File: src/rtl/reg_scoreboard_pkg.sv
// rtl/reg_scoreboard_pkg.sv - shared sizing constants for the register scoreboard
package reg_scoreboard_pkg;
  localparam int SB_NUM_REGS = 32;
  localparam int SB_ADDR_W   = 5;
  localparam int SB_LAT_W    = 3;
endpackage

File: src/rtl/reg_scoreboard_sb_entry.sv
// rtl/reg_scoreboard_sb_entry.sv - one per-register latency countdown (near port with SCOREBOARD_FWD_EN)
module reg_scoreboard_sb_entry
  import reg_scoreboard_pkg::*;
#(
  parameter int LAT_W = SB_LAT_W
) (
  input  logic             clk,
  input  logic             rst,
  input  logic             clear,
  input  logic             load,
  input  logic [LAT_W-1:0] load_val,
`ifdef SCOREBOARD_FWD_EN
  output logic             near,
`endif
  output logic             busy
);

  logic [LAT_W-1:0] cnt;

  // Countdown: reset/clear first, then a fresh load beats the decrement, then count down to 0.
  always_ff @(posedge clk) begin
    if (rst || clear) begin
      cnt <= '0;
    end else if (load) begin
      cnt <= load_val;
    end else if (cnt != '0) begin
      cnt <= cnt - LAT_W'(1);
    end
  end

  assign busy = (cnt != '0);
`ifdef SCOREBOARD_FWD_EN
  // One cycle out: the result can be forwarded to a reader issuing now.
  assign near = (cnt == LAT_W'(1));
`endif

endmodule

File: src/rtl/reg_scoreboard.sv
// rtl/reg_scoreboard.sv - issue-stage RAW/WAW scoreboard; SCOREBOARD_FWD_EN enables forwarding-aware RAW check
module reg_scoreboard
  import reg_scoreboard_pkg::*;
#(
  parameter int NUM_REGS = SB_NUM_REGS,
  parameter int ADDR_W   = SB_ADDR_W,
  parameter int LAT_W    = SB_LAT_W
) (
  input  logic                clk,
  input  logic                rst,
  input  logic                flush,
  input  logic                issue_valid,
  input  logic [ADDR_W-1:0]   rs_add,
  input  logic [ADDR_W-1:0]   rt_add,
  input  logic [ADDR_W-1:0]   rd_add,
  input  logic                uses_rs,
  input  logic                uses_rt,
  input  logic                writes_rd,
  input  logic [LAT_W-1:0]    lat,
  output logic                stall,
  output logic                issue_accept,
  output logic [NUM_REGS-1:0] busy_mask,
  output logic                any_busy
);

  logic [NUM_REGS-1:0] busy;
  logic [NUM_REGS-1:0] blk;
  logic [LAT_W-1:0]    lat_eff;

  // A zero latency still needs one cycle before the result is usable.
  assign lat_eff = (lat == '0) ? LAT_W'(1) : lat;

  // Register 0 is hard-wired and never has a pending write.
  assign busy[0] = 1'b0;

`ifdef SCOREBOARD_FWD_EN
  logic [NUM_REGS-1:0] near;
  assign near[0] = 1'b0;
  // Sources one cycle from ready are covered by the bypass network.
  assign blk = busy & ~near;
`else
  assign blk = busy;
`endif

  for (genvar i = 1; i < NUM_REGS; i++) begin : g_entry
    logic ld;
    assign ld = issue_accept & writes_rd & (rd_add == ADDR_W'(i));
    reg_scoreboard_sb_entry #(.LAT_W(LAT_W)) u_entry (
      .clk      (clk),
      .rst      (rst),
      .clear    (flush),
      .load     (ld),
      .load_val (lat_eff),
`ifdef SCOREBOARD_FWD_EN
      .near     (near[i]),
`endif
      .busy     (busy[i])
    );
  end

  // Hazard detection: RAW on either used source, WAW on the destination.
  always_comb begin
    stall = issue_valid & ~flush &
            ((uses_rs & blk[rs_add]) | (uses_rt & blk[rt_add]) | (writes_rd & busy[rd_add]));
    issue_accept = issue_valid & ~stall & ~flush;
  end

  assign busy_mask = busy;
  assign any_busy  = |busy;

endmodule

File: config.mk
export PLATFORM = ihp-sg13g2
export DESIGN_NAME = reg_scoreboard
export DESIGN_NICKNAME = d
export VERILOG_FILES = /design/src/rtl/reg_scoreboard_pkg.sv /design/src/rtl/reg_scoreboard_sb_entry.sv /design/src/rtl/reg_scoreboard.sv
export SDC_FILE = /design/constraint.sdc
export NUM_CORES = 1
export LEC_CHECK = 0
export BUFFER_PORTS_ARGS = -buffer_cell sg13g2_buf_2
export CAP_MARGIN = 0
export CORE_ASPECT_RATIO = 1.75
export CORE_MARGIN = 20
export CORE_UTILIZATION = 61
export DETAILED_ROUTE_END_ITERATION = 10
export GPL_ROUTABILITY_DRIVEN = 0
export PLACE_DENSITY = 0.88
export SETUP_SLACK_MARGIN = 0.3
export SYNTH_ARGS = -nofsm -noshare
export SYNTH_HDL_FRONTEND = slang
export SYNTH_HIERARCHICAL = 1
export SYNTH_SLANG_ARGS = --single-unit
export TNS_END_PERCENT = 50
File: constraint.sdc
create_clock -name clk -period 1.9 [get_ports clk]
set_input_delay 0.19 -clock clk [delete_from_list [all_inputs] [get_ports clk]]
set_output_delay 0.19 -clock clk [all_outputs]
set_load 0.005 [all_outputs]
File: ihp-sg13g2_excerpts/config.mk
# Excerpt of ihp-sg13g2/config.mk
# The design's config.mk overrides what is set with ?=.
export DONT_USE_CELLS += \
sg13g2_lgcp_1 \
sg13g2_sighold \
sg13g2_slgcp_1 \
sg13g2_dfrbp_2
export MIN_ROUTING_LAYER    ?= Metal2
export MAX_ROUTING_LAYER    ?= Metal5
File: ihp-sg13g2_excerpts/tech.lef
# Excerpt of ihp-sg13g2/lef/sg13g2_tech.lef
LAYER Metal2
  TYPE ROUTING ;
  DIRECTION VERTICAL ;
  PITCH 0.48 ;
  WIDTH 0.20 ;
END Metal2
LAYER Metal3
  TYPE ROUTING ;
  DIRECTION HORIZONTAL ;
  PITCH 0.42 ;
  WIDTH 0.20 ;
END Metal3
LAYER Metal4
  TYPE ROUTING ;
  DIRECTION VERTICAL ;
  PITCH 0.48 ;
  WIDTH 0.20 ;
END Metal4
LAYER Metal5
  TYPE ROUTING ;
  DIRECTION HORIZONTAL ;
  PITCH 0.42 ;
  WIDTH 0.20 ;
END Metal5
# Excerpt of ihp-sg13g2/lef/sg13g2_stdcell.lef
SITE CoreSite
  CLASS CORE ;
  SIZE 0.48 BY 3.78 ;
END CoreSite
File: ihp-sg13g2_excerpts/setRC.tcl
# Excerpt of ihp-sg13g2/setRC.tcl
# kohm/um and pF/um, for estimates until the routed wires are extracted.
set_layer_rc -layer Metal2 -resistance 2.53519E-03 -capacitance 1.69121E-04
set_layer_rc -layer Metal3 -resistance 1.54329E-03 -capacitance 1.82832E-04
set_layer_rc -layer Metal4 -resistance 6.31424E-04 -capacitance 1.66454E-04
set_layer_rc -layer Metal5 -resistance 6.84051E-04 -capacitance 8.57431E-05
set_wire_rc -signal -resistance 2.07259E-03 -capacitance 1.73072E-04
set_wire_rc -clock -resistance 2.48603E-03 -capacitance 1.44812E-04
File: ihp-sg13g2_excerpts/cells.lib
/* An excerpt, not the whole library; the values are those that the flow read. Cells: for some kinds
   of gate, the type with the most instances after synthesis of the first run. Some cells of the
   worst setup path after synthesis of the first run are included. Some of that path's arcs have
   their delay table, in full. Everything else is left out. */
/* ihp-sg13g2/lib/sg13g2_stdcell_typ_1p20V_25C.lib */
library (sg13g2_stdcell_typ_1p20V_25C) {
  delay_model : table_lookup;
  capacitive_load_unit (1,pf);
  leakage_power_unit : "1pW";
  time_unit : "1ns";
  voltage_unit : "1V";
  nom_temperature : 25;
  nom_voltage : 1.2;
  operating_conditions (sg13g2_stdcell_typ_1p20V_25C) {
    process : 1;
    temperature : 25;
    voltage : 1.2;
  }
  lu_table_template (TIMING_DELAY_7x7ds1) {
    variable_1 : input_net_transition;
    variable_2 : total_output_net_capacitance;
  }
  cell (sg13g2_a21oi_1) {
    area : 9.072;
    cell_leakage_power : 114.477;
    pin (Y) {
      direction : "output";
      function : "!((A1*A2)+B1)";
    }
    pin (A1) {
      direction : "input";
      capacitance : 0.00301392;
      rise_capacitance : 0.00298592;
      fall_capacitance : 0.00304192;
    }
    pin (A2) {
      direction : "input";
      capacitance : 0.00304949;
      rise_capacitance : 0.00309582;
      fall_capacitance : 0.00300316;
    }
    pin (B1) {
      direction : "input";
      capacitance : 0.00287829;
      rise_capacitance : 0.0029488;
      fall_capacitance : 0.00280779;
    }
  }
  cell (sg13g2_and4_1) {
    area : 14.5152;
    pin (X) {
      direction : "output";
      function : "(A*B*C*D)";
      timing () {
        related_pin : "C";
        timing_sense : positive_unate;
        timing_type : combinational;
        cell_rise (TIMING_DELAY_7x7ds1) {
          index_1 ("0.0186, 0.0966, 0.174, 0.3294, 0.6408, 1.263, 2.5074");
          index_2 ("0.001, 0.0234, 0.039, 0.0648, 0.108, 0.18, 0.3");
          values ( \
            "0.135677, 0.218892, 0.264012, 0.336482, 0.456441, 0.65585, 0.988265", \
            "0.163985, 0.247489, 0.292928, 0.36531, 0.48539, 0.684994, 1.01794", \
            "0.185561, 0.270213, 0.315775, 0.388469, 0.508559, 0.708161, 1.04128", \
            "0.219531, 0.307341, 0.353256, 0.42628, 0.546785, 0.74646, 1.07889", \
            "0.270197, 0.363509, 0.410133, 0.483019, 0.603446, 0.803371, 1.13614", \
            "0.337828, 0.445484, 0.495133, 0.56716, 0.688023, 0.887675, 1.21953", \
            "0.431613, 0.562597, 0.6174, 0.694354, 0.817206, 1.01706, 1.35046" \
          );
        }
      }
    }
    pin (A) {
      direction : "input";
      capacitance : 0.00236977;
      rise_capacitance : 0.0023564;
      fall_capacitance : 0.00238314;
    }
    pin (B) {
      direction : "input";
      capacitance : 0.00249579;
      rise_capacitance : 0.00253026;
      fall_capacitance : 0.00246131;
    }
    pin (C) {
      direction : "input";
      capacitance : 0.00249119;
      rise_capacitance : 0.00253497;
      fall_capacitance : 0.00244741;
    }
    pin (D) {
      direction : "input";
      capacitance : 0.00249915;
      rise_capacitance : 0.00255237;
      fall_capacitance : 0.00244592;
    }
  }
  cell (sg13g2_dfrbpq_1) {
    area : 48.9888;
    cell_leakage_power : 510.516;
    pin (Q) {
      direction : "output";
      function : "IQ";
      timing () {
        related_pin : "CLK";
        timing_sense : non_unate;
        timing_type : rising_edge;
        cell_fall (TIMING_DELAY_7x7ds1) {
          index_1 ("0.0186, 0.0966, 0.174, 0.3294, 0.6408, 1.263, 2.5074");
          index_2 ("0.001, 0.0234, 0.039, 0.0648, 0.108, 0.18, 0.3");
          values ( \
            "0.154285, 0.209118, 0.243731, 0.300859, 0.396453, 0.555453, 0.820278", \
            "0.191894, 0.246853, 0.281603, 0.338701, 0.434144, 0.593605, 0.857955", \
            "0.217177, 0.272107, 0.306819, 0.363899, 0.459339, 0.618299, 0.883161", \
            "0.253708, 0.308658, 0.343414, 0.400468, 0.495945, 0.654813, 0.919667", \
            "0.304544, 0.359502, 0.394272, 0.451322, 0.546755, 0.705678, 0.97054", \
            "0.373717, 0.428682, 0.463415, 0.520528, 0.615938, 0.774976, 1.03977", \
            "0.460282, 0.51517, 0.549932, 0.607023, 0.702482, 0.861511, 1.12629" \
          );
        }
      }
    }
    pin (CLK) {
      direction : "input";
      capacitance : 0.00276968;
      rise_capacitance : 0.00296935;
      fall_capacitance : 0.00253673;
    }
    pin (D) {
      direction : "input";
      capacitance : 0.00141962;
      rise_capacitance : 0.00140953;
      fall_capacitance : 0.00142972;
    }
    pin (RESET_B) {
      direction : "input";
      capacitance : 0.00508666;
      rise_capacitance : 0.00509659;
      fall_capacitance : 0.00507838;
    }
    ff (IQ,IQN) {
      clear : "RESET_B'";
      clocked_on : "CLK";
      next_state : "D";
    }
  }
  cell (sg13g2_mux4_1) {
    area : 38.1024;
    pin (X) {
      direction : "output";
      function : "(A0*(!S0*!S1))+(A1*(S0*!S1))+(A2*(!S0*S1))+(A3*(S0*S1))";
      timing () {
        related_pin : "A2";
        timing_sense : positive_unate;
        timing_type : combinational;
        cell_fall (TIMING_DELAY_7x7ds1) {
          index_1 ("0.0186, 0.0966, 0.174, 0.3294, 0.6408, 1.263, 2.5074");
          index_2 ("0.001, 0.0234, 0.039, 0.0648, 0.108, 0.18, 0.3");
          values ( \
            "0.169884, 0.250933, 0.290518, 0.351305, 0.448405, 0.608069, 0.873406", \
            "0.201829, 0.282889, 0.322916, 0.383259, 0.48058, 0.640507, 0.905618", \
            "0.227137, 0.308401, 0.348543, 0.40936, 0.506572, 0.666273, 0.931593", \
            "0.26871, 0.352597, 0.393311, 0.454309, 0.551826, 0.71173, 0.977068", \
            "0.330393, 0.419352, 0.461079, 0.523465, 0.621845, 0.782009, 1.04729", \
            "0.414134, 0.513587, 0.557748, 0.622727, 0.72157, 0.882173, 1.14754", \
            "0.521825, 0.639629, 0.688975, 0.756961, 0.860346, 1.02188, 1.28795" \
          );
        }
      }
    }
    pin (A0) {
      direction : "input";
      capacitance : 0.0027824;
      rise_capacitance : 0.00282588;
      fall_capacitance : 0.00273892;
    }
    pin (A1) {
      direction : "input";
      capacitance : 0.00275974;
      rise_capacitance : 0.00280055;
      fall_capacitance : 0.00271894;
    }
    pin (A2) {
      direction : "input";
      capacitance : 0.00278105;
      rise_capacitance : 0.0028228;
      fall_capacitance : 0.0027393;
    }
    pin (A3) {
      direction : "input";
      capacitance : 0.00284281;
      rise_capacitance : 0.00288339;
      fall_capacitance : 0.00280222;
    }
    pin (S0) {
      direction : "input";
      capacitance : 0.00824878;
      rise_capacitance : 0.00983066;
      fall_capacitance : 0.0066669;
    }
    pin (S1) {
      direction : "input";
      capacitance : 0.00501805;
      rise_capacitance : 0.0050733;
      fall_capacitance : 0.0049628;
    }
  }
  cell (sg13g2_nand2_1) {
    area : 7.2576;
    cell_leakage_power : 81.2456;
    pin (Y) {
      direction : "output";
      function : "!(A*B)";
    }
    pin (A) {
      direction : "input";
      capacitance : 0.00288593;
      rise_capacitance : 0.00292764;
      fall_capacitance : 0.00284422;
    }
    pin (B) {
      direction : "input";
      capacitance : 0.00297812;
      rise_capacitance : 0.00309603;
      fall_capacitance : 0.0028602;
    }
  }
  cell (sg13g2_o21ai_1) {
    area : 9.072;
    cell_leakage_power : 126.64;
    pin (Y) {
      direction : "output";
      function : "!((A1+A2)*B1)";
    }
    pin (A1) {
      direction : "input";
      capacitance : 0.00337155;
      rise_capacitance : 0.00346418;
      fall_capacitance : 0.00327892;
    }
    pin (A2) {
      direction : "input";
      capacitance : 0.0033406;
      rise_capacitance : 0.00352754;
      fall_capacitance : 0.00315366;
    }
    pin (B1) {
      direction : "input";
      capacitance : 0.00320963;
      rise_capacitance : 0.00329962;
      fall_capacitance : 0.00311964;
    }
  }
}
Yosys cells after proc, flatten, opt, wreduce, memory -nomap -nowiden --
Cells that the tools add are included.
Word-level totals: output and inout port bits 35, logic and storage cells 273, input bits 25, bits in registers 93
Cells by class: equality and inequality tests 31, $lt $le $gt $ge 3, bitwise logic cells 43, reduce and logical (&&, ||, !) cells 65, multiplexer cells 69, add/subtract/negate cells 31
Operators by type and width (count):
- 3-bit two-way mux | 63
- 3-bit nonzero test | 31
- 3-bit by 1-bit subtractor with 3-bit output, second input constant | 31
- 5-bit equality test, second input constant | 16
- 2-bit nonzero test | 31
- 5-bit by 4-bit equality test with 1-bit output, second input constant | 8
- 1-bit bitwise AND | 39
- 31-bit OR reduction | 1
- 5-bit by 3-bit equality test with 1-bit output, second input constant | 4
- 5-bit by 6-bit < comparator with 1-bit output, second input constant | 3
- 1-bit binary-select mux with 5-bit select | 3
- 5-bit by 2-bit equality test with 1-bit output, second input constant | 2
- 5-bit by 1-bit equality test with 1-bit output, second input constant | 1
- 3-bit zero test | 1
- 1-bit two-way mux | 3
- 1-bit NOT | 2
- 1-bit OR | 2
- 1-bit logical OR | 1

Logic depth before layout (Yosys ltp) --
Gate-level depths: netlist of the first run.
depth in word-level cells 13, depth in mapped cells 13, mapped depth without buffers 11

Cells and area by module --
Netlist of the first run, hierarchy kept.
Modules (own cells, without submodules):
- reg_scoreboard_sb_entry | instances 31, area each 286.7 um^2, cells an instance 19
- reg_scoreboard | instances 1, area each 2580.0 um^2, cells an instance 173

Worst setup path after synthesis of the first run --
Ideal clock, no wire load.
kind flip-flop to flip-flop, from register g_entry[26].u_entry.cnt[0], to register g_entry[16].u_entry.cnt[2], cell stages (with the launch flop) 14, arrival time 1.629 ns, path buffers 2, slack 0.150 ns, cell sequence dfrbpq_1 -> nor2_2 -> nand2b_1 -> mux4_1 -> nand2_1 -> mux4_1 -> nand3_1 -> a221oi_1 -> buf_4 -> buf_8 -> and4_1 -> nand2_1 -> o21ai_1 -> nor2b_1
Between the ends: longest elaborated chain between the ends 13, elaborated cells on any way between the ends 20
Ends and longest elaborated chain:
- start: declaration | RTL line reg_scoreboard_sb_entry.sv:18 | logic [LAT_W-1:0] cnt;
- start signal: assignment | RTL line reg_scoreboard_sb_entry.sv:25 | cnt <= load_val;
- start signal: assignment | RTL line reg_scoreboard_sb_entry.sv:27 | cnt <= cnt - LAT_W'(1);
- 3-bit nonzero test * | RTL line reg_scoreboard_sb_entry.sv:31 | assign busy = (cnt != '0);
- net busy_mask[26] | RTL line reg_scoreboard.sv:22 | output logic [NUM_REGS-1:0] busy_mask,
- 1-bit binary-select mux with 5-bit select | RTL line reg_scoreboard.sv:64 | ((uses_rs & blk[rs_add]) | (uses_rt & blk[rt_add]) | (writes_rd & busy[rd_add]));
- 1-bit two-way mux (not written as such) | RTL line reg_scoreboard.sv:64
- 1-bit bitwise AND | RTL line reg_scoreboard.sv:64
- 1-bit OR | RTL line reg_scoreboard.sv:64
- 1-bit OR * | RTL line reg_scoreboard.sv:64
- 1-bit bitwise AND * | RTL line reg_scoreboard.sv:63 | stall = issue_valid & ~flush &
- 1-bit NOT * | RTL line reg_scoreboard.sv:65 | issue_accept = issue_valid & ~stall & ~flush;
- 1-bit bitwise AND * (2 in a row) | RTL line reg_scoreboard.sv:65
- 1-bit bitwise AND * (2 in a row) | RTL line reg_scoreboard.sv:47 | assign ld = issue_accept & writes_rd & (rd_add == ADDR_W'(i));
- net g_entry[16].ld | RTL line reg_scoreboard.sv:46 | logic ld;
- 3-bit two-way mux or 2-bit nonzero test (tied branches)
- end signal: assignment | RTL line reg_scoreboard_sb_entry.sv:25
- end signal: assignment | RTL line reg_scoreboard_sb_entry.sv:27
- end: declaration | RTL line reg_scoreboard_sb_entry.sv:18
Mark *: on every way through the listed nets, which the timed path passes. The rest lies on a longest branch. The select of a mux whose other input is x is not followed. A chain may end at the register's enable or synchronous reset.

Final worst setup path of the first run --
from register g_entry[20].u_entry.cnt[0], to register g_entry[12].u_entry.cnt[1]
Between the ends: longest elaborated chain between the ends 13, elaborated cells on any way between the ends 20
Ends and longest elaborated chain (RTL line):
- start: declaration | reg_scoreboard_sb_entry.sv:18
- start signal: assignment | reg_scoreboard_sb_entry.sv:25
- start signal: assignment | reg_scoreboard_sb_entry.sv:27
- 3-bit nonzero test * | reg_scoreboard_sb_entry.sv:31
- 1-bit binary-select mux with 5-bit select | reg_scoreboard.sv:64
- 1-bit two-way mux (not written as such) | reg_scoreboard.sv:64
- 1-bit bitwise AND | reg_scoreboard.sv:64
- 1-bit OR | reg_scoreboard.sv:64
- 1-bit OR * | reg_scoreboard.sv:64
- 1-bit bitwise AND * | reg_scoreboard.sv:63
- 1-bit NOT * | reg_scoreboard.sv:65
- 1-bit bitwise AND * (2 in a row) | reg_scoreboard.sv:65
- 1-bit bitwise AND * (2 in a row) | reg_scoreboard.sv:47
- net g_entry[12].ld | reg_scoreboard.sv:46
- 3-bit two-way mux or 2-bit nonzero test (tied branches)
- end signal: assignment | reg_scoreboard_sb_entry.sv:25
- end signal: assignment | reg_scoreboard_sb_entry.sv:27
- end: declaration | reg_scoreboard_sb_entry.sv:18
Marks and branches as above.

Use of the excerpt's cells after synthesis of the first run --
Cells by type:
- nand2_1 | count 103, area 747.5 um^2
- o21ai_1 | count 96, area 870.9 um^2
- dfrbpq_1 | count 93, area 4556.0 um^2
- a21oi_1 | count 63, area 571.5 um^2
- mux4_1 | count 16, area 609.6 um^2
- and4_1 | count 8, area 116.1 um^2
- other types (24) | count 383, area 3995.2 um^2
- all cells | count 762, area 11466.9 um^2

Worst setup path after synthesis of the first run, arc by arc --
Ideal clock, no wire load.
Launch: kind flip-flop to flip-flop, clock arrival at the launching flip-flop 0.0000 ns
Arc by arc:
- dfrbpq_1 | arc CLK -> Q, transitions rise -> fall, input transition 0.0000 ns, load 0.0152 pF, arc delay 0.1802 ns, arrival at the output 0.1802 ns
- nor2_2 | arc A -> Y, transitions fall -> rise, input transition 0.0553 ns, load 0.0062 pF, arc delay 0.0668 ns, arrival at the output 0.2470 ns
- nand2b_1 | arc B -> Y, transitions rise -> fall, input transition 0.0499 ns, load 0.0162 pF, arc delay 0.1146 ns, arrival at the output 0.3616 ns
- mux4_1 | arc A2 -> X, transitions fall -> fall, input transition 0.1064 ns, load 0.0029 pF, arc delay 0.2118 ns, arrival at the output 0.5734 ns
- nand2_1 | arc B -> Y, transitions fall -> rise, input transition 0.0382 ns, load 0.0028 pF, arc delay 0.0385 ns, arrival at the output 0.6118 ns
- mux4_1 | arc A2 -> X, transitions rise -> rise, input transition 0.0289 ns, load 0.0031 pF, arc delay 0.1545 ns, arrival at the output 0.7663 ns
- nand3_1 | arc C -> Y, transitions rise -> fall, input transition 0.0357 ns, load 0.0030 pF, arc delay 0.0747 ns, arrival at the output 0.8411 ns
- a221oi_1 | arc A2 -> Y, transitions fall -> rise, input transition 0.0538 ns, load 0.0039 pF, arc delay 0.1578 ns, arrival at the output 0.9989 ns
- buf_4 | arc A -> X, transitions rise -> rise, input transition 0.1183 ns, load 0.0337 pF, arc delay 0.1482 ns, arrival at the output 1.1471 ns
- buf_8 | arc A -> X, transitions rise -> rise, input transition 0.0536 ns, load 0.0253 pF, arc delay 0.0824 ns, arrival at the output 1.2296 ns
- and4_1 | arc C -> X, transitions rise -> rise, input transition 0.0276 ns, load 0.0183 pF, arc delay 0.2033 ns, arrival at the output 1.4329 ns
- nand2_1 | arc A -> Y, transitions rise -> fall, input transition 0.0980 ns, load 0.0031 pF, arc delay 0.0639 ns, arrival at the output 1.4967 ns
- o21ai_1 | arc B1 -> Y, transitions fall -> rise, input transition 0.0452 ns, load 0.0023 pF, arc delay 0.0392 ns, arrival at the output 1.5359 ns
- nor2b_1 | arc B_N -> Y, transitions rise -> rise, input transition 0.0635 ns, load 0.0014 pF, arc delay 0.0936 ns, arrival at the output 1.6295 ns
At the end point: arrival time 1.6295 ns, data required time 1.7791 ns, slack 0.1496 ns

==> impl_metrics.env, run 1 <==
export IMPL_routed_via_density=7.34
export IMPL_cts_buffers=17
export IMPL_layout_drive_gt1_share=0.265
export IMPL_p_clk_frac=0.394
export IMPL_netlist_area_sq_mm=0.0115
export IMPL_slew_violations=0
export IMPL_fin_hold_ws_ns=0.175
export IMPL_worstPathMaxFanout=8
export IMPL_vias=8268
export IMPL_num_tap_cells=0
export IMPL_gr_total_overflow=0
export IMPL_fillers=565
export IMPL_grt_pass1_vias=7045
export IMPL_fin_skew_ns=0.00774
export IMPL_crit_required_ns=2.03
export IMPL_cp_startpoint="g_entry[20].u_entry/cnt[0]"
export IMPL_num_io_pins=60
export IMPL_grt_use_total=0.140
export IMPL_final_nets=1142
export IMPL_largest_reg_flops=93
export IMPL_synth_seq_cells=93
export IMPL_route_detailed_drc=0
export IMPL_syn_instance_count=762
export IMPL_setup_viol=96
export IMPL_grt_pass1_wl_um=49100
export IMPL_fin_crit_sh=1.19
export IMPL_synth_top_area_cell="dfrbpq_1"
export IMPL_yosys_area_top_type_share=0.397
export IMPL_fin_area_sq_mm=0.0155
export IMPL_clkLatencyLatePin_ns=0.30
export IMPL_max_vdd_ir_drop_mv=11.8
export IMPL_ys_warn_count=34
export IMPL_root_buffer="buf_8"
export IMPL_maxCapViolCount=0
export IMPL_drt_iter0_markers=1279
export IMPL_antenna_left=0
export IMPL_grt_max_degree=17
export IMPL_yosys_top_cells_area="dfrbpq_1, o21ai_1, nand2_1, mux4_1, a21oi_1"
export IMPL_syn_to_final_growth_pct=35.0
export IMPL_p_int_mw=4.14
export IMPL_clkTransAtPathRegs_ns=0.03
export IMPL_critPathKind="reg -> reg"
export IMPL_die_w_um=144
export IMPL_clk_path_buf_depth=2
export IMPL_synth_most_common_cell="nand2_1"
export IMPL_rsz0062_at_grt="true"
export IMPL_antenna_found_initial=0
export IMPL_diodes=0
export IMPL_critPathArrivalTime_ns=2.39
export IMPL_violations="max-fanout violations, negative setup slack"
export IMPL_core_area_sq_mm=0.0183
export IMPL_pwr_share_comb=0.078
export IMPL_cp_start_kind="flop"
export IMPL_htreeDepth=4
export IMPL_power_density_mw_per_mm2=325
export IMPL_drtPass1Iterations=5
export IMPL_regArea_sq_mm=0.00460
export IMPL_timing_rr_start="g_entry[20].u_entry/cnt[0]"
export IMPL_period_needed_ns=2.26
export IMPL_timing_fmax_mhz=443
export IMPL_syn_avg_cell_area_sq_um=15.0
export IMPL_row_count=47
export IMPL_multi_input_area_sq_mm=0.00654
export IMPL_final_setup_worst_slack_ns=-0.356
export IMPL_pre_cts_ws_ns=-0.132
export IMPL_cts_tree="built"
export IMPL_instances_no_fill=1127
export IMPL_dp_cells=1020
export IMPL_dpl_hpwl_um=21400
export IMPL_initial_utilization=0.625
export IMPL_top_regs="g_entry.u_entry/cnt: 93 flops"
export IMPL_sw_frac_of_total=0.176
export IMPL_outcome="complete, but fails checks"
export IMPL_die_area_sq_mm=0.0318
export IMPL_finalHoldViolations=0
export IMPL_ys_flop_type="dfrbpq_1"
export IMPL_hp_start="lat[1]"
export IMPL_synthTopCellsByCount="nand2_1, o21ai_1, dfrbpq_1, a21oi_1, nor2_1"
export IMPL_synth_distinct_cells=30
export IMPL_hp_class="in -> reg"
export IMPL_die_y_um=221
export IMPL_tritoncts_num_sinks=93
export IMPL_wl_per_cell_um=34.0
export IMPL_cp_end_kind="flop"
export IMPL_slew_headroom=0.836
export IMPL_postCtsHoldBufs=0
export IMPL_pwr_share_seq=0.528
export IMPL_p_leak_nw=321
export IMPL_registers_top_by_ff_count="g_entry.u_entry/cnt"
export IMPL_p_switching_mw=0.885
export IMPL_worst_pin_slew_ns=0.411
export IMPL_finalWirelength_um=38300
export IMPL_drv_fanout=1
export IMPL_placed_area_sq_mm=0.0134
export IMPL_io_buffers=58
export IMPL_ys_seq_area_frac=0.397
[cell families (layout without fill, tap and decap cells)]
logic type	Yosys count	in the layout	synth area share
AOI/OAI and AO/OA	196	196	0.172
buffers and inverters	54	357	0.0528
DFF	93	93	0.397
muxes	35	35	0.0832
other	32	94	0.0203
and+or+nand+nor	352	352	0.275
[per-layer routing]
metal / global-route usage / up-vias / routed length, um
Metal1: - / 3397 / -
Metal2: 0.379 / 3767 / 16200
Metal3: 0.174 / 1060 / 13400
Metal4: 0.0311 / 44 / 8510
Metal5: 0 / - / 168
[through the flow]
| step | setup TNS (ns) | power, mW | utilization |
|---|---|---|---|
| finish | -24.49 | 5.03 | 0.844 |
| global route | -30.07 | 5.13 | 0.844 |
| CTS | -3.43 | 4.93 | 0.814 |
| detailed placement | -5.70 | 2.96 | 0.731 |
| global placement | -0.203 | 2.95 | 0.731 |
| floorplan | 0 | 2.88 | - |
[path summary, 6_finish.rpt]
path	slack, ns	endpoint	cells past startpoint
max	-0.36	g_entry[12].u_entry/cnt[1]	14
min	0.17	g_entry[7].u_entry/cnt[1]	3
max reg2reg	-0.36	g_entry[12].u_entry/cnt[1]	14
min reg2reg	0.35	g_entry[9].u_entry/cnt[1]	2
[worst max-delay path: stages (launching register included)]
cell and delay, ns:
dfrbpq_1 0.19, nor2_2 0.08, nand2b_1 0.20, mux4_1 0.26
or2_1 0.12, nand4_1 0.07, nand3_1 0.10, a221oi_1 0.21
buf_2 0.16, buf_8 0.10, buf_16 0.08, buf_16 0.07
and3_2 0.20, a21oi_2 0.06, a221oi_1 0.19
[power groups by stage]
| stage | clock network, mW | registers [mW] | logic (mW) |
|---|---|---|---|
| floorplan | 0 | 2.68 | 0.197 |
| global placement | 0 | 2.68 | 0.271 |
| detailed placement | 0 | 2.68 | 0.279 |
| CTS | 1.96 | 2.65 | 0.312 |
| global route | 2.07 | 2.65 | 0.409 |
| finish | 1.98 | 2.65 | 0.394 |
[cell type report]
| type | count | area share |
|---|---|---|
| clock buffer | 26 | 0.0526 |
| clock inverter | 3 | 0.00105 |
| inverter | 37 | 0.0131 |
| multi-input combinational | 583 | 0.423 |
| sequential | 93 | 0.297 |
| tie | 94 | 0.0441 |
| timing repair buffer | 291 | 0.169 |
[layout by cell type (no fill, tap or decap), types with 34 or more instances in the layout]
master,n
buf_2,67
inv_1,39
a21oi_1,35
tiehi,93
nor2_2,45
nand2_1,67
dfrbpq_1,69
buf_1,209
nand2_2,36
o21ai_1,96
a221oi_1,34
[timing repair]
item / in CTS / in global routing
pin swaps: 42 / 40
setup buffers: 63 / 15
resized for setup: 55 / 77
setup endpoints to repair: 96 / 96
Note: power is estimated with default switching activity, not from simulation.
==> run 2: changes to the inputs <==
Settings changed: ABC_AREA set to 1, PLACE_DENSITY 0.88 to 0.87.
==> impl_metrics.env, run 2 <==
export IMPL_r2r_end="g_entry[13].u_entry/cnt[2]"
export IMPL_p_leak_nw=339
export IMPL_root_buffer="buf_8"
export IMPL_num_io_pins=60
export IMPL_rsz0062_at_grt="true"
export IMPL_critPathKind="reg -> reg"
export IMPL_finalHoldViolations=0
export IMPL_grt_max_degree=17
export IMPL_wl_per_cell_um=28.2
export IMPL_clk_path_buf_depth=2
export IMPL_postCtsHoldBufs=0
export IMPL_max_vdd_ir_drop_mv=5.59
export IMPL_maxCapViolCount=0
export IMPL_worstPathMaxFanout=6
export IMPL_htreeDepth=4
export IMPL_final_nets=1362
export IMPL_drv_fanout=1
export IMPL_slew_violations=0
export IMPL_utilization=0.845
export IMPL_clkTransAtPathRegs_ns=0.03
export IMPL_crit_required_ns=2.07
export IMPL_netlist_area_sq_mm=0.0123
export IMPL_vias=8707
export IMPL_fin_skew_ns=0.00860
export IMPL_power_density_mw_per_mm2=299
export IMPL_setup_viol=97
export IMPL_fin_area_sq_mm=0.0164
export IMPL_cp_end_kind="flop"
export IMPL_placed_area_sq_mm=0.0140
export IMPL_outcome="complete, but fails checks"
export IMPL_layout_common_cells="buf_1, nand2_1, nor2_2"
export IMPL_row_count=48
export IMPL_hp_class="in -> reg"
export IMPL_grt_use_total=0.127
export IMPL_worst_pin_slew_ns=0.297
export IMPL_gr_total_overflow=0
export IMPL_cp_startpoint="g_entry[25].u_entry/cnt[1]"
export IMPL_drt_iter0_markers=1151
export IMPL_timing_fmax_mhz=458
export IMPL_registers_top_by_ff_count="g_entry.u_entry/cnt"
export IMPL_die_area_sq_mm=0.0336
export IMPL_ys_seq_area_frac=0.371
export IMPL_grt_pass1_vias=7175
export IMPL_layout_commonest_cell="buf_1"
export IMPL_synthTopCellsByCount="nand2_1, nor2_1, a21oi_1, inv_1, dfrbpq_1"
export IMPL_slew_headroom=0.882
export IMPL_timing_rr_start="g_entry[25].u_entry/cnt[1]"
export IMPL_ys_warn_count=34
export IMPL_cts_buffers=17
export IMPL_route_detailed_drc=0
export IMPL_routed_via_density=6.51
export IMPL_finalSetupTns_ns=-17.36
export IMPL_yosys_top_cells_area="dfrbpq_1, nand2_1, a21oi_1, nor2_1, nor2_2"
export IMPL_cts_tree="built"
export IMPL_syn_avg_cell_area_sq_um=12.4
export IMPL_yosys_area_top_type_share=0.371
export IMPL_die_y_um=228
export IMPL_core_area_sq_mm=0.0194
export IMPL_layout_drive_gt1_share=0.321
export IMPL_syn_instance_count=994
export IMPL_synth_most_common_cell="nand2_1"
export IMPL_synth_seq_cells=93
export IMPL_tritoncts_num_sinks=93
export IMPL_antenna_left=0
export IMPL_dpl_hpwl_um=21800
export IMPL_crit_end="g_entry[13].u_entry/cnt[2]"
export IMPL_top_regs="g_entry.u_entry/cnt: 93 flops"
export IMPL_io_buffers=58
export IMPL_diodes=0
export IMPL_violations="max-fanout violations, negative setup slack"
export IMPL_grt_pass1_wl_um=48000
export IMPL_ys_flop_type="dfrbpq_1"
export IMPL_syn_to_final_growth_pct=33.4
export IMPL_clkLatencyLatePin_ns=0.30
export IMPL_critPathArrivalTime_ns=2.35
export IMPL_final_setup_worst_slack_ns=-0.284
export IMPL_antenna_found_initial=0
export IMPL_num_tap_cells=0
export IMPL_period_needed_ns=2.18
export IMPL_reg2reg_depth=19
export IMPL_drtPass1Iterations=5
export IMPL_largest_reg_flops=93
export IMPL_synth_distinct_cells=30
export IMPL_cp_start_kind="flop"
export IMPL_finalWirelength_um=37700
export IMPL_synth_top_area_cell="dfrbpq_1"
export IMPL_regToRegSetupSlack_ns=-0.28
export IMPL_initial_utilization=0.633
export IMPL_fin_crit_sh=1.15
export IMPL_die_w_um=147
## run 2: how the worst min path moves through the flow
stage / startpoint / cells after the start / to
after global routing: lat[2] / 3 / g_entry[25].u_entry/cnt[2]
final: lat[2] / 3 / g_entry[9].u_entry/cnt[2]
after detailed placement: g_entry[7].u_entry/cnt[2] / 2 / g_entry[7].u_entry/cnt[2]
after CTS: lat[2] / 3 / g_entry[25].u_entry/cnt[2]
after floorplan: g_entry[10].u_entry/cnt[2] / 2 / g_entry[10].u_entry/cnt[2]
after global placement: g_entry[5].u_entry/cnt[2] / 2 / g_entry[5].u_entry/cnt[2]
## run 2: area by class of cell
type / instances / area, sq um
clock buffers: 17 / 749
clock inverters: 3 / 16.3
fillers: 647 / 3020
inverters: 138 / 898
multi-input cells: 717 / 6980
flip-flops and latches: 93 / 4580
tie cells: 94 / 682
repair buffers: 276 / 2500
## run 2: power by group
part / internal, mW / total, mW / switching [mW]
logic: 0.109 / 0.346 / 0.237
registers: 2.65 / 2.66 / 0.00160
clock network: 1.27 / 1.91 / 0.640
## run 2: per-layer routing
| metal | up-vias | routed length, um | GRT usage |
|---|---|---|---|
| Metal1 | 3819 | - | - |
| Metal2 | 3894 | 17500 | 0.351 |
| Metal3 | 953 | 12500 | 0.151 |
| Metal4 | 41 | 7630 | 0.0345 |
| Metal5 | - | 135 | 0 |
## run 2: logic make-up (layout without fill, tap and decap cells)
group	after synthesis	after routing	share of synthesized area
buf+inv	152	434	0.0928
compound gates	187	187	0.139
flops	93	93	0.371
xor+xnor	31	31	0.0366
other cells	32	94	0.0189
simple gates	499	499	0.342
## run 2: critical path, cell delays in order, from the launching register on
cell and delay (ns):
dfrbpq_1 0.20, nor2_2 0.08, nand2_2 0.13, inv_1 0.10, nand2_1 0.07, nand3_1 0.05
nand3_1 0.12, nand3_1 0.07, nand3_1 0.11, nand2_1 0.08, nand2_2 0.07, nor3_2 0.13
nand3_1 0.18, buf_8 0.13, buf_4 0.08, buf_2 0.07, nor2b_2 0.10, inv_2 0.07
o21ai_1 0.12, a21oi_1 0.07
## run 2: timing repair
item / 4_1_cts / 5_1_grt
pin swaps: 41 / 55
resized for setup: 90 / 131
endpoints found under the setup margin: 96 / 97
setup buffers: 69 / 28
## run 2: metrics by stage
| stage | hold slack (ns) | setup slack, ns | power, mW | std cells |
|---|---|---|---|---|
| CTS | 0.132 | 0.0337 | 4.85 | 1310 |
| finish | 0.147 | -0.284 | 4.91 | 1338 |
| detailed placement | 0.291 | -0.0319 | 2.96 | 1221 |
| global route | 0.137 | -0.370 | 5.01 | 1338 |
| global placement | 0.287 | -0.0287 | 2.96 | 1221 |
| floorplan | 0.275 | 0.234 | 2.85 | 1056 |
==> run 3: changes to the inputs <==
Settings changed: CORE_UTILIZATION 61 to 65, PLACE_DENSITY 0.87 to 0.92, SYNTH_HIERARCHICAL 1 to unset.
Clock period 1.9 ns to 2.7 ns, I/O delays scaled along.
==> impl_metrics.env, run 3 <==
export IMPL_outcome="complete, but fails checks"
export IMPL_violations="max-fanout violations"
export IMPL_synth_compound_area_share=0.0294
export IMPL_fin_skew_ns=0.00621
export IMPL_synth_xor_area_frac=0.0488
export IMPL_cp_start_kind="flop"
export IMPL_routed_via_density=6.08
export IMPL_cts_buffers=17
export IMPL_die_area_sq_mm=0.0323
export IMPL_muxShareOfSynthArea=0
export IMPL_cp_cell_sequence="nor2_1, nand2b_2, inv_1, nor2_1, nor3_1, nand2_1, nand3_1, nand3_1, nor2b_1, nor3_2, buf_1, buf_2, buf_2"
export IMPL_finalSetupTns_ns=0
export IMPL_cp_slowest_stage_delay_ns=0.21
export IMPL_dpl_hpwl_um=21900
export IMPL_num_io_pins=60
export IMPL_drt_iter0_markers=556
export IMPL_die_y_um=223
export IMPL_power_density_mw_per_mm2=240
export IMPL_num_tap_cells=0
export IMPL_diodes=0
export IMPL_synth_distinct_cells=31
export IMPL_fin_crit_sh=0.829
export IMPL_rsz0062_at_grt="false"
export IMPL_grt_pass1_wl_um=43100
export IMPL_synthTopCellsByCount="nand2_1, nor2_1, dfrbpq_1, nand3_1, inv_1"
export IMPL_ys_flop_type="dfrbpq_1"
export IMPL_pre_cts_ws_ns=0.416
export IMPL_registers_top_by_ff_count="g_entry.u_entry.cnt"
export IMPL_maxCapViolCount=0
export IMPL_critPathKind="reg -> out"
export IMPL_final_nets=1183
export IMPL_initial_utilization=0.675
export IMPL_route_detailed_drc=0
export IMPL_worst_path_max_delay_cell="dfrbpq_1"
export IMPL_max_vdd_ir_drop_mv=3.34
export IMPL_synth_most_common_cell="nand2_1"
export IMPL_synth_top_area_cell="dfrbpq_1"
export IMPL_grt_use_total=0.118
export IMPL_postCtsHoldBufs=0
export IMPL_path_buf_inv=4
export IMPL_slew_violations=0
export IMPL_worst_pin_slew_ns=0.475
export IMPL_ys_warn_count=1
export IMPL_synth_seq_cells=93
export IMPL_dp_cells=1139
export IMPL_netlist_area_sq_mm=0.0125
export IMPL_clk_path_buf_depth=2
export IMPL_wl_per_cell_um=24.2
export IMPL_clkLatencyLatePin_ns=0.30
export IMPL_grt_pass1_vias=6461
export IMPL_finalWirelength_um=28000
export IMPL_crit_family="simple AND/OR/NAND/NOR gates"
export IMPL_vias=7042
export IMPL_layout_commonest_cell="nand2_1"
export IMPL_syn_to_final_growth_pct=13.2
export IMPL_syn_instance_count=1010
export IMPL_power_mw=3.38
export IMPL_root_buffer="buf_8"
export IMPL_final_setup_worst_slack_ns=0.460
export IMPL_fin_area_sq_mm=0.0141
export IMPL_finalHoldViolations=0
export IMPL_placed_area_sq_mm=0.0134
export IMPL_critPathArrivalTime_ns=1.97
export IMPL_instances_no_fill=1159
export IMPL_grt_max_degree=17
export IMPL_slew_headroom=0.810
export IMPL_die_w_um=145
export IMPL_largest_reg_flops=93
export IMPL_hp_class="in -> reg"
export IMPL_ys_seq_area_frac=0.365
export IMPL_syn_avg_cell_area_sq_um=12.4
export IMPL_regToRegSetupSlack_ns=0.48
export IMPL_cts_tree="built"
export IMPL_layout_common_cells="nand2_1, nor2_1, dfrbpq_1, tiehi, nand3_1"
export IMPL_tritoncts_num_sinks=93
export IMPL_setup_viol=0
export IMPL_htreeDepth=4
export IMPL_synthSimpleGateAreaFrac=0.457
export IMPL_clkTransAtPathRegs_ns=0.03
export IMPL_p_leak_nw=348
export IMPL_gr_total_overflow=0
export IMPL_row_count=47
export IMPL_io_buffers=58
export IMPL_yosys_top_cells_area="dfrbpq_1, nand2_1, nor2_1, nand3_1, xnor2_1"
export IMPL_period_needed_ns=2.24
export IMPL_timing_fmax_mhz=447
export IMPL_antenna_found_initial=0
export IMPL_crit_required_ns=2.43
export IMPL_worstPathMaxFanout=8
export IMPL_core_area_sq_mm=0.0185
export IMPL_utilization=0.764
export IMPL_cp_end_kind="output port"
export IMPL_yosys_area_top_type_share=0.365
export IMPL_drtPass1Iterations=5
export IMPL_top_regs="g_entry.u_entry.cnt: 93 flops"
export IMPL_drv_fanout=1
export IMPL_synth_comb_area_leader="simple AND/OR/NAND/NOR gates"
export IMPL_fillers=891
export IMPL_antenna_left=0
export IMPL_fin_hold_ws_ns=0.311
export IMPL_layout_drive_gt1_share=0.154
-- run 3: routing by layer --
layer   wire length (um)  share of wire  track usage  vias to the layer above
Metal1                 -              -            -                     3431
Metal2             13400           0.48        0.323                     3064
Metal3             10600           0.38        0.155                      509
Metal4              3850           0.14       0.0174                       38
Metal5               188         0.0067            0                        -
-- run 3: worst min-delay path: cells and delay by family --
family,cells,cell delay [ns]
buf+inv,2,0.16
simple gates,3,0.15
-- run 3: final cells by class --
cell class	instances	area, sq um	area share
Multi-Input combinational cell	752	6680	0.473
Sequential cell	93	4560	0.322
Timing Repair Buffer	108	894	0.0633
Clock buffer	17	749	0.0530
Tie cell	94	682	0.0483
Inverter	92	546	0.0387
Clock inverter	3	16.3	0.00116
-- run 3: power breakdown --
part	switching, mW	total [mW]	internal, mW
Combinational	0.145	0.204	0.0589
Clock	0.419	1.31	0.890
Sequential	0.00176	1.87	1.87
-- run 3: path summary, 6_finish.rpt --
check | start | to | depth (start not counted)
worst max-delay path | g_entry[24].u_entry.cnt[0] | issue_accept | 13
worst max register to register | g_entry[24].u_entry.cnt[0] | g_entry[30].u_entry.cnt[0] | 16
worst min register to register | g_entry[25].u_entry.cnt[2] | g_entry[25].u_entry.cnt[2] | 2
worst min-delay path | lat[2] | g_entry[21].u_entry.cnt[2] | 5
-- run 3: cells by family (layout without fill, tap and decap cells) --
kind of cell / count (synthesis) / count (layout)
buffers and inverters: 163 / 220
flip-flops: 93 / 93
AND/OR/NAND/NOR: 670 / 670
XOR/XNOR: 42 / 42
AO/OA/AOI/OAI: 40 / 40
other: 2 / 94
-- run 3: timing repair --
item                       4_1_cts  5_1_grt
setup endpoints to repair        0        1
setup buffers                    0        0
resized for setup                0        2
